===== src/rtl/poly_nco.sv =====
// Polyphonic NCO: per-voice phase accumulators shaped into triangle/saw/square,
// weighted and time-multiplexed into one mixed unsigned sample per sample period.
module poly_nco #(
  parameter int CPU_CLOCK_FREQ = 100_000_000,
  parameter int SAMPLE_RATE    = 1_000_000,
  parameter int VOICES         = 4,
  parameter int PHASE_W        = 24,
  parameter int OUT_W          = 12,
  localparam int VW            = (VOICES > 1) ? $clog2(VOICES) : 1
) (
  input  logic               clk,
  input  logic               rst_n,
  input  logic               cfg_valid,
  output logic               cfg_ready,
  input  logic [VW-1:0]      cfg_voice,
  input  logic [1:0]         cfg_addr,
  input  logic [PHASE_W-1:0] cfg_data,
  output logic [OUT_W-1:0]   wave,
  output logic               wave_valid
);

  localparam int CLKS  = CPU_CLOCK_FREQ / SAMPLE_RATE;
  localparam int CNT_W = (CLKS > 2) ? $clog2(CLKS) : 1;
  localparam int LV    = $clog2(VOICES);
  localparam int SHIFT = 5 + LV;
  localparam int ACC_W = OUT_W + SHIFT;
  localparam int CW    = OUT_W + 5;

  typedef enum logic [1:0] {IDLE, RUN, DONE} state_t;

  state_t             state_q, state_d;
  logic [CNT_W-1:0]   cnt_q;
  logic [VW-1:0]      idx_q;
  logic [ACC_W-1:0]   acc_q, acc_next;
  logic               tick, last;

  logic [PHASE_W-1:0] phase_q [VOICES];
  logic [PHASE_W-1:0] inc_q   [VOICES];
  logic [2:0]         w_tri_q [VOICES];
  logic [2:0]         w_saw_q [VOICES];
  logic [2:0]         w_sq_q  [VOICES];
  logic [7:0]         duty_q  [VOICES];
  logic               en_q    [VOICES];

  logic [OUT_W-1:0]   p_v, tri_v, sq_v;
  logic [CW-1:0]      contrib;

  // Triangle folds the upper half of the ramp back down at double slope.
  function automatic logic [OUT_W-1:0] tri_shape(input logic [OUT_W-1:0] p);
    logic [OUT_W-1:0] s;
    s = p << 1;
    return p[OUT_W-1] ? ~s : s;
  endfunction

  function automatic logic [OUT_W-1:0] sq_shape(input logic [7:0] p_top, input logic [7:0] duty);
    return (p_top < duty) ? {OUT_W{1'b1}} : {OUT_W{1'b0}};
  endfunction

  assign tick = (cnt_q == CNT_W'(CLKS - 1));
  assign last = (idx_q == VW'(VOICES - 1));

  always_ff @(posedge clk or negedge rst_n) begin
    if (!rst_n) cnt_q <= '0;
    else        cnt_q <= tick ? '0 : cnt_q + 1'b1;
  end

  always_ff @(posedge clk or negedge rst_n) begin
    if (!rst_n) state_q <= IDLE;
    else        state_q <= state_d;
  end

  always_comb begin
    state_d   = state_q;
    cfg_ready = 1'b0;
    case (state_q)
      IDLE: begin
        cfg_ready = 1'b1;
        if (tick) state_d = RUN;
      end
      RUN:     if (last) state_d = DONE;
      DONE:    state_d = IDLE;
      default: state_d = IDLE;
    endcase
  end

  // Stage: shape and weight the voice selected by idx_q.
  always_comb begin
    p_v     = phase_q[idx_q][PHASE_W-1 -: OUT_W];
    tri_v   = tri_shape(p_v);
    sq_v    = sq_shape(p_v[OUT_W-1 -: 8], duty_q[idx_q]);
    contrib = '0;
    if (en_q[idx_q])
      contrib = CW'(w_tri_q[idx_q]) * CW'(tri_v)
              + CW'(w_saw_q[idx_q]) * CW'(p_v)
              + CW'(w_sq_q[idx_q])  * CW'(sq_v);
    acc_next = acc_q + ACC_W'(contrib);
  end

  // Stage: accumulate, advance phases, and publish the mix as the last voice lands.
  always_ff @(posedge clk or negedge rst_n) begin
    if (!rst_n) begin
      idx_q      <= '0;
      acc_q      <= '0;
      wave       <= '0;
      wave_valid <= 1'b0;
      for (int v = 0; v < VOICES; v++) begin
        phase_q[v] <= '0;
        inc_q[v]   <= '0;
        w_tri_q[v] <= '0;
        w_saw_q[v] <= '0;
        w_sq_q[v]  <= '0;
        duty_q[v]  <= 8'd128;
        en_q[v]    <= 1'b0;
      end
    end else begin
      wave_valid <= 1'b0;
      case (state_q)
        IDLE: begin
          idx_q <= '0;
          acc_q <= '0;
          if (cfg_valid) begin
            case (cfg_addr)
              2'd0: inc_q[cfg_voice] <= cfg_data;
              2'd1: begin
                w_tri_q[cfg_voice] <= cfg_data[2:0];
                w_saw_q[cfg_voice] <= cfg_data[5:3];
                w_sq_q[cfg_voice]  <= cfg_data[8:6];
              end
              2'd2: duty_q[cfg_voice] <= cfg_data[7:0];
              default: begin
                en_q[cfg_voice] <= cfg_data[0];
                if (cfg_data[1]) phase_q[cfg_voice] <= '0;
              end
            endcase
          end
        end
        RUN: begin
          acc_q <= acc_next;
          idx_q <= idx_q + 1'b1;
          if (en_q[idx_q]) phase_q[idx_q] <= phase_q[idx_q] + inc_q[idx_q];
          if (last) begin
            wave       <= acc_next[ACC_W-1 -: OUT_W];
            wave_valid <= 1'b1;
          end
        end
        default: ;
      endcase
    end
  end

endmodule

===== config.mk =====
export PLATFORM = ihp-sg13g2
export DESIGN_NAME = poly_nco
export DESIGN_NICKNAME = d
export VERILOG_FILES = /design/src/rtl/poly_nco.sv
export SDC_FILE = /design/constraint.sdc
export NUM_CORES = 1
export LEC_CHECK = 0
export ABC_CLOCK_PERIOD_IN_PS = 4430
export BUFFER_PORTS_ARGS = -buffer_cell sg13g2_buf_1
export CAP_MARGIN = 20
export CORE_MARGIN = 24
export CORE_UTILIZATION = 35
export DETAILED_ROUTE_END_ITERATION = 12
export MAX_ROUTING_LAYER = Metal4
export PLACE_DENSITY_LB_ADDON = 0.1
export SLEW_MARGIN = 20
export SYNTH_ARGS = -nofsm -noshare
export SYNTH_HDL_FRONTEND = slang
export SYNTH_SLANG_ARGS = --single-unit

===== constraint.sdc =====
create_clock -name clk -period 4.43 [get_ports clk]
set_input_delay 0.6645 -clock clk [delete_from_list [all_inputs] [get_ports clk]]
set_output_delay 0.6645 -clock clk [all_outputs]
set_load 0.01 [all_outputs]

==> results.cfg, run 1 <==
[critical_path]
critPathMaxFanout = 7
cp-startpoint = idx_q[0]$_DFFE_PN0P_
path_depth = 35
max_stage_delay_ps = 270
path_common_cell = buf_1
r2r_cells = 35
cp-start-kind = flip-flop
slowest_stage = a221oi_1
reg2reg_from = idx_q[0]$_DFFE_PN0P_
cp_top_family = simple AND/OR/NAND/NOR gates
r2r_slack_ps = -140
cp.buffers_inverters = 12
r2r-end = acc_q[17]$_DFFE_PN0P_
crit_end = acc_q[17]$_DFFE_PN0P_
path_class = flip-flop to flip-flop
crit_required_ps = 4580
crit_path_end_kind = flip-flop
cp_data_arrival_time_ps = 4730

[power]
power_frac_seq_pct = 29.4
power.net_switching_w = 0.00537
power_w = 0.0151
power_frac_clock_pct = 16.3
power_leakage_nw = 4380
peakVddDrop_uv = 11100
p_int_w = 0.00975
power_density_mw_per_mm2 = 329
p_comb_share_pct = 54.3
p_sw_share_pct = 35.5

[yosys]
yosysUniqueCellTypes = 36
synth_compound_area_share_pct = 13.3
syn_area_per_cell_um2 = 16.0
synth_mux_area_share_pct = 14.9
synth_top_area_cell = dfrbpq_1
ys_seq_area_share_pct = 38.1
synthFlopType = dfrbpq_1
ys_ff_latch = 307
synth.top_cells.by_count = 307 x dfrbpq_1, 283 x nand2_1, 230 x o21ai_1, 188 x buf_1, 184 x mux2_1
syn_inst = 2460
synth-simple-area-share_pct = 17.5
netlist_area_mm2 = 0.0395
synth_comb_area_leader = simple AND/OR/NAND/NOR gates
synthXorXnorAreaFrac_pct = 8.20
synth_area_leaders = dfrbpq_1 38%, mux2_1 8.5%, mux4_1 6.5%, xnor2_1 5.4%, o21ai_1 5.3%
yosysMostFrequentCell = dfrbpq_1
ys.warnings.count = 1
syn-num-nets = 2491
synth_top_area_share_pct = 38.1

[place]
gp_congestion = 0.568
port_buffers = 44
hpwl_um = 72700

[hold_path]
whs_path_depth = 1
hp-class = flip-flop to flip-flop

[routing]
wl_um = 90600
via_per_inst = 6.36
drc = 0
wl_metal2_um = 49000
dr_total_vias = 19000
wl_metal4_um = 2200
drt_first_pass_iters = 5
wire_per_inst_um = 30.3
detail_route.iter0.violations = 877
ant_nets = 0
wl_metal3_um = 39400

[floorplanning]
initial_core_util_pct = 35.4
num_tap_cells = 0
fp-row-count = 88
die_w_um = 384
coreArea_mm2 = 0.112
io_pins = 45
die_y_um = 384
die-area_mm2 = 0.147

[sta]
finalClockSkew_ps = 25.8
worstMarginPinSlew_ps = 1070
maxSlewViolCount = 0
min_period_over_period_pct = 103
timing.final.crit_period_ps = 4570
setup_slack_ps = -142
hold_viol = 0
setup_viol = 8
maxSlewHeadroom_pct = 57.5
drv_fanout = 0
rsz0062_at_grt = yes
max_freq_mhz = 219

[global_route]
grt_first_pass_wirelength_um = 138000
grt_use_metal3_pct = 12.4
grt_use_metal2_pct = 19.5
grt_max_degree = 9
overflow = 0
antenna_found_initial = 0
grtUsageTotal_pct = 10.9
grt_pass1_vias = 19800
globalRoutemetal4Util_pct = 0.281
busiest_layer = Metal2

[final_layout]
n_fill_cell = 6869
drive_above_1_share_pct = 8.34
area_growth_pct = 16.3
ff_latch_area_mm2 = 0.0150
post-route-util_pct = 41.1
multiInputGateArea_mm2 = 0.0215
nNetsFinal = 3016
antenna_cells = 0

[cts]
htree_levels = 3
path_clk_slew_ps = 30
clkLatencyLatePin_ps = 300
cts_tree = done
cts_root_buffer = buf_16
cts_made_buffers = 48
clockBufferDepth = 3
cts.sinks = 307

[run_status]
failed_checks = setup timing
status = finished, violations left

[run]
max-cap-violations = 0
-- layout by cell type (no fill, tap or decap), types with 31 or more instances in the layout --
master	instances
and2_1	58
a21oi_1	82
nand2b_1	50
nor3_1	47
or2_1	31
inv_1	92
a22oi_1	74
a21o_1	52
o21ai_1	230
buf_8	41
buf_2	90
dfrbpq_1	305
nor2_1	129
nand2_1	281
a221oi_1	51
buf_16	56
mux4_1	67
buf_1	594
nand3_1	74
xnor2_1	146
xor2_1	77
mux2_1	184
-- final cells by class --
| type | instances | share of cell area (%) |
|---|---|---|
| Multi-Input combinational cell | 1788 | 46.8 |
| Inverter | 91 | 1.08 |
| Sequential cell | 307 | 32.8 |
| Timing Repair Buffer | 749 | 14.5 |
| Clock buffer | 49 | 4.84 |
| Clock inverter | 2 | 0.0356 |
-- per-layer routing --
metal	part of all wire, %	up-vias
Metal5	0	-
Metal4	2.4	0
Metal3	43	273
Metal2	54	8860
Metal1	-	9856
-- metrics by stage --
| step | instance area [µm²] | instances | setup TNS, ps | setup slack, ps | hold WS [ps] |
|---|---|---|---|---|---|
| floorplan | 39500 | 2460 | 0 | 241 | 244 |
| global placement | 42800 | 2860 | -1770 | -253 | 253 |
| detailed placement | 42800 | 2860 | -2020 | -266 | 267 |
| CTS | 45500 | 2949 | -1070 | -178 | 274 |
| global route | 45900 | 2986 | -7210 | -591 | 286 |
| finish | 45900 | 2986 | -735 | -142 | 265 |
-- flip-flops by register name, summed over array words and instances, names as in the netlist, 4 cells and up --
register  count
acc_q        19
cnt_q         7
duty_q       32
en_q          4
inc_q        96
phase_q      96
w_saw_q      12
w_sq_q       12
w_tri_q      12
wave         12
-- how the worst min path moves through the flow --
stage | end | slack, ps | startpoint
2_1_floorplan | cnt_q[0]$_DFF_PN0_ | 240 | cnt_q[0]$_DFF_PN0_
3_3_place_gp | cnt_q[0]$_DFF_PN0_ | 250 | cnt_q[0]$_DFF_PN0_
3_5_place_dp | cnt_q[0]$_DFF_PN0_ | 270 | cnt_q[0]$_DFF_PN0_
4_1_cts | cnt_q[0]$_DFF_PN0_ | 270 | cnt_q[0]$_DFF_PN0_
5_1_grt | cnt_q[0]$_DFF_PN0_ | 290 | cnt_q[0]$_DFF_PN0_
6_report | cnt_q[0]$_DFF_PN0_ | 270 | cnt_q[0]$_DFF_PN0_
-- power by group through the flow --
stage | clock network, W | registers (W) | logic [W]
after floorplan | 0 | 0.00442 | 0.00532
after global placement | 0 | 0.00446 | 0.00775
after CTS | 0.00248 | 0.00444 | 0.00806
after global routing | 0.00258 | 0.00447 | 0.00912
after detailed placement | 0 | 0.00447 | 0.00783
final | 0.00246 | 0.00444 | 0.00822
-- logic make-up after synthesis --
| group | after synthesis |
|---|---|
| AND/OR/NAND/NOR | 806 |
| multiplexers | 251 |
| XOR/XNOR | 223 |
| AO/OA/AOI/OAI | 508 |
| buffers and inverters | 365 |
| flip-flops | 307 |
-- repair_timing --
item | 4_1_cts | 5_1_grt
pin swaps | 45 | 74
setup endpoints to repair | 16 | 30
hold buffers | 0 | 0
resized for setup | 24 | 31
setup buffers | 38 | 39
Note: power is estimated with default switching activity, not from simulation.
==> inputs of run 2 (changes only) <==
- RECOVER_POWER: not set -> 50
==> run 2 against run 1 <==
Effect of this change: the flow still finishes with violations (setup timing); non-clock buffer count unchanged; clock skew about the same; first-iteration DRC count increased by 0.34%; wire length about the same; clock power about the same; maximum frequency about the same; count of clock-buffer cells in the layout unchanged; register-to-register slack about the same; global-route usage unchanged; highest routed layer unchanged.
==> results.cfg, run 2 (synthesis results as in run 1) <==
[run_status]
status = finished, violations left
failed_checks = setup timing

[hold_path]
hp-class = flip-flop to flip-flop
whs_path_depth = 1
min_to = cnt_q[0]$_DFF_PN0_
min_from = cnt_q[0]$_DFF_PN0_

[floorplanning]
num_tap_cells = 0
die_w_um = 384
die-area_mm2 = 0.147
io_pins = 45
coreArea_mm2 = 0.112
die_y_um = 384
fp-row-count = 88
initial_core_util_pct = 35.4

[sta]
worstMarginPinSlew_ps = 1070
rsz0062_at_grt = yes
max_freq_mhz = 219
whs_ps = 265
timing.final.crit_period_ps = 4570
setup_slack_ps = -142
setup_tns_ps = -736
maxSlewHeadroom_pct = 57.5
setup_viol = 8
finalClockSkew_ps = 25.8
maxSlewViolCount = 0
drv_fanout = 0
min_period_over_period_pct = 103
hold_viol = 0

[final_layout]
final_cell_mix = 595 x buf_1, 305 x dfrbpq_1, 281 x nand2_1
largestRegisters = inc_q (96), phase_q (96), duty_q (32)
antenna_cells = 0
area_growth_pct = 16.3
n_fill_cell = 6870
nNetsFinal = 3016
layout_commonest_cell = buf_1
post-route-util_pct = 41.1
finalNonFillerCells = 2986
drive_above_1_share_pct = 8.31

[global_route]
grt_max_degree = 9
grt_pass1_vias = 19800
grtUsageTotal_pct = 10.9
grt_first_pass_wirelength_um = 138000
antenna_found_initial = 0
overflow = 0

[cts]
htree_levels = 3
cts_root_buffer = buf_16
postCtsHoldBufs = 0
clkLatencyLatePin_ps = 300
cts_tree = done
cts_made_buffers = 48
path_clk_slew_ps = 30
clockBufferDepth = 3
cts.sinks = 307

[critical_path]
max_stage_delay_ps = 270
cp-startpoint = idx_q[0]$_DFFE_PN0P_
r2r_cells = 35
path_class = flip-flop to flip-flop
critPathMaxFanout = 7
crit_path_end_kind = flip-flop
path_common_cell = buf_1
r2r_slack_ps = -140
cp_data_arrival_time_ps = 4730
slowest_stage = a221oi_1
crit_required_ps = 4580
cp-start-kind = flip-flop
r2r-end = acc_q[17]$_DFFE_PN0P_
reg2reg_from = idx_q[0]$_DFFE_PN0P_

[routing]
detail_route.iter0.violations = 880
wl_um = 90500
drt_first_pass_iters = 5
drc = 0
dr_total_vias = 19000
ant_nets = 0
via_per_inst = 6.36
wire_per_inst_um = 30.3

[place]
placedCellCount = 2860
hpwl_um = 72700
gp_congestion = 0.568
port_buffers = 44

[power]
power_leakage_nw = 4380
power_density_mw_per_mm2 = 329
power_w = 0.0151
peakVddDrop_uv = 11100

[run]
max-cap-violations = 0
==> run 2: cell types whose count changed in the layout (fill, tap and decap cells not counted) <==
cell   change
buf_2      -1
buf_1      +1
==> run 2: per-layer routing <==
metal / part of all wire [%] / wire [µm] / global-route usage [%] / up-vias
Metal5: 0 / 0 / - / -
Metal1: - / - / - / 9855
Metal2: 54 / 48900 / 19.5 / 8862
Metal4: 2.5 / 2240 / 0.281 / 0
Metal3: 43 / 39400 / 12.4 / 285
==> run 2: area by class of cell <==
cell class / count / area (µm²) / area share [%]
clock buffers: 49 / 2220 / 4.84
clock inverters: 2 / 16.3 / 0.0356
inverters: 91 / 495 / 1.08
multi-input cells: 1788 / 21500 / 46.8
flip-flops and latches: 307 / 15000 / 32.8
repair buffers: 749 / 6660 / 14.5
==> run 2: how the worst max path moves through the flow <==
stage	endpoint	slack [ps]	depth (start not counted)
after detailed placement	wave[9]$_DFFE_PN0P_	-270	31
after global placement	acc_q[18]$_DFFE_PN0P_	-250	30
after global routing	wave[11]$_DFFE_PN0P_	-590	36
final	acc_q[17]$_DFFE_PN0P_	-140	35
after CTS	wave[11]$_DFFE_PN0P_	-180	32
after floorplan	wave[11]$_DFFE_PN0P_	240	33
==> run 2: report_power, final <==
group	internal (W)	switching, W
logic	0.00384	0.00437
registers	0.00429	0.000146
clock network	0.00161	0.000848
total	0.00975	0.00537
==> run 2: what timing repair did <==
item / CTS / global route
pin swaps: 45 / 74
gates resized for setup: 24 / 31
setup buffers: 38 / 39
endpoints found under the setup margin: 16 / 30
endpoints found under the hold margin: 0 / 0
==> run 2: per-stage QoR <==
stage	cell area [µm²]	setup slack, ps
after global routing	45900	-591
after floorplan	39500	241
after detailed placement	42800	-266
after global placement	42800	-253
final	45900	-142
after CTS	45500	-178
==> run 2: worst max-delay path, delay by kind of cell (launching register included) <==
family                    cells  cell delay, ps
xor gates and xnor gates      3             510
and+or+nand+nor              11            1340
buffers and inverters        12            1150
muxes                         1             220
DFF                           1             220
AOI/OAI and AO/OA             8             980
==> inputs of run 3 (changes only) <==
- BUFFER_PORTS_ARGS: -buffer_cell sg13g2_buf_1 -> not set
- DONT_BUFFER_PORTS: not set -> 1
==> run 3 against run 2 <==
Effect of this change: the flow still finishes with violations (setup timing); count of clock-buffer cells in the layout is 1 higher; worst setup slack worse by 32 ps; register-to-register slack got worse by 30 ps.
==> results.cfg, run 3 (synthesis results as in run 1) <==
[routing]
drc = 0
wire_per_inst_um = 31.0
drt_first_pass_iters = 4
wl_metal4_um = 1950
wl_um = 90800
wl_metal3_um = 39300
wl_metal2_um = 49600
detail_route.iter0.violations = 1035
dr_total_vias = 18900
ant_nets = 0
via_per_inst = 6.46

[cts]
clkLatencyLatePin_ps = 290
cts_made_buffers = 48
clockBufferDepth = 3
postCtsHoldBufs = 0
cts.sinks = 307
path_clk_slew_ps = 30
cts_root_buffer = buf_16
htree_levels = 3
cts_tree = done

[critical_path]
crit_path_end_kind = flip-flop
cp-start-kind = flip-flop
slowest_stage = mux4_1
path_class = flip-flop to flip-flop
critPathMaxFanout = 8
cp_data_arrival_time_ps = 4750
max_stage_delay_ps = 280
reg2reg_from = idx_q[0]$_DFFE_PN0P_
crit_required_ps = 4570
cp-startpoint = idx_q[0]$_DFFE_PN0P_

[global_route]
grtUsageTotal_pct = 10.9
grt_first_pass_wirelength_um = 138000
antenna_found_initial = 0
grt_pass1_vias = 19400
grt_max_degree = 308
overflow = 0

[final_layout]
nNetsFinal = 2955
final_cell_mix = 517 x buf_1, 305 x dfrbpq_1, 278 x nand2_1
drive_above_1_share_pct = 9.47
largestRegisters = inc_q (96), phase_q (96), duty_q (32)
antenna_cells = 0
area_growth_pct = 15.0
layout_commonest_cell = buf_1

[place]
pre_cts_slack_ps = -408
gp_congestion = 0.567
hpwl_um = 69800
port_buffers = 0

[power]
power_density_mw_per_mm2 = 334
power_w = 0.0152
peakVddDrop_uv = 12800
power_leakage_nw = 4400

[run_status]
failed_checks = setup timing
status = finished, violations left

[run]
max-cap-violations = 0

[sta]
min_period_over_period_pct = 104
rsz0062_at_grt = yes
setup_viol = 8
maxSlewHeadroom_pct = 57.9
finalClockSkew_ps = 20.8
hold_viol = 0
maxSlewViolCount = 0
timing.final.crit_period_ps = 4600
setup_slack_ps = -174
drv_fanout = 0
worstMarginPinSlew_ps = 1050
max_freq_mhz = 217

[floorplanning]
num_tap_cells = 0
initial_core_util_pct = 35.4
die_y_um = 384
fp-row-count = 88
die-area_mm2 = 0.147
coreArea_mm2 = 0.112
io_pins = 45
die_w_um = 384

[hold_path]
min_from = cnt_q[0]$_DFF_PN0_
hp-class = flip-flop to flip-flop
[run 3: changes by cell type in the layout (fill, tap and decap cells not counted), moves of 3 or more]
| cell | change |
|---|---|
| buf_1 | -78 |
| buf_16 | -4 |
| buf_2 | +21 |
| buf_4 | +4 |
| buf_8 | -3 |
| nand2_1 | -3 |
| nand2_2 | +3 |
| nor3_1 | -4 |
| nor3_2 | +4 |
| nor4_1 | -3 |
| nor4_2 | +3 |
[run 3: critical path, delay by kind of cell, from the launching register on]
family	cells	cell delay [ps]
AO/OA/AOI/OAI	13	1750
buffers and inverters	11	1260
AND/OR/NAND/NOR	7	800
multiplexers	1	280
flip-flops	1	240
XOR/XNOR	1	100
[run 3: final timing paths]
| path | endpoint | cells past startpoint | slack, ps |
|---|---|---|---|
| max in group asynchronous | phase_q[61]$_DFFE_PN0P_ | 0 | 3570 |
| worst min register to register | cnt_q[0]$_DFF_PN0_ | 1 | 270 |
| worst max register to register | wave[9]$_DFFE_PN0P_ | 33 | -170 |
| worst max-delay path | wave[9]$_DFFE_PN0P_ | 33 | -170 |
| min in group asynchronous | cnt_q[0]$_DFF_PN0_ | 0 | 520 |
| worst min-delay path | cnt_q[0]$_DFF_PN0_ | 1 | 270 |
[run 3: what timing repair did]
item,in CTS,in global routing
gates resized for setup,44,52
pin swaps,58,102
endpoints found under the setup margin,24,36
setup buffers,58,40
[run 3: routing by layer]
| layer | track usage (%) | share of wire [%] |
|---|---|---|
| Metal4 | 0.0880 | 2.1 |
| Metal5 | - | 0 |
| Metal2 | 19.7 | 55 |
| Metal3 | 12.4 | 43 |
[run 3: report_power, final]
part / total [W] / switching, W / internal, W
clock network: 0.00247 / 0.000844 / 0.00163
logic: 0.00824 / 0.00434 / 0.00390
registers: 0.00444 / 0.000149 / 0.00429
total: 0.0152 / 0.00533 / 0.00982
[run 3: final cells by class]
class,count,area [µm²]
flip-flops and latches,307,15000
clock inverters,1,7.26
inverters,91,497
multi-input cells,1788,21500
fillers,6922,66200
clock buffers,50,2250
repair buffers,688,6060
[run 3: per-stage QoR]
| stage | area (µm²) | setup TNS [ps] | instances | utilization (%) | hold WS, ps |
|---|---|---|---|---|---|
| after floorplan | 39500 | 0 | 2460 | - | 244 |
| after global placement | 42000 | -2790 | 2790 | 37.6 | 254 |
| after detailed placement | 42000 | -4390 | 2790 | 37.6 | 263 |
| after CTS | 44900 | -357 | 2898 | 40.2 | 269 |
| after global routing | 45400 | -6780 | 2925 | 40.7 | 281 |
| final | 45400 | -955 | 2925 | 40.7 | 265 |
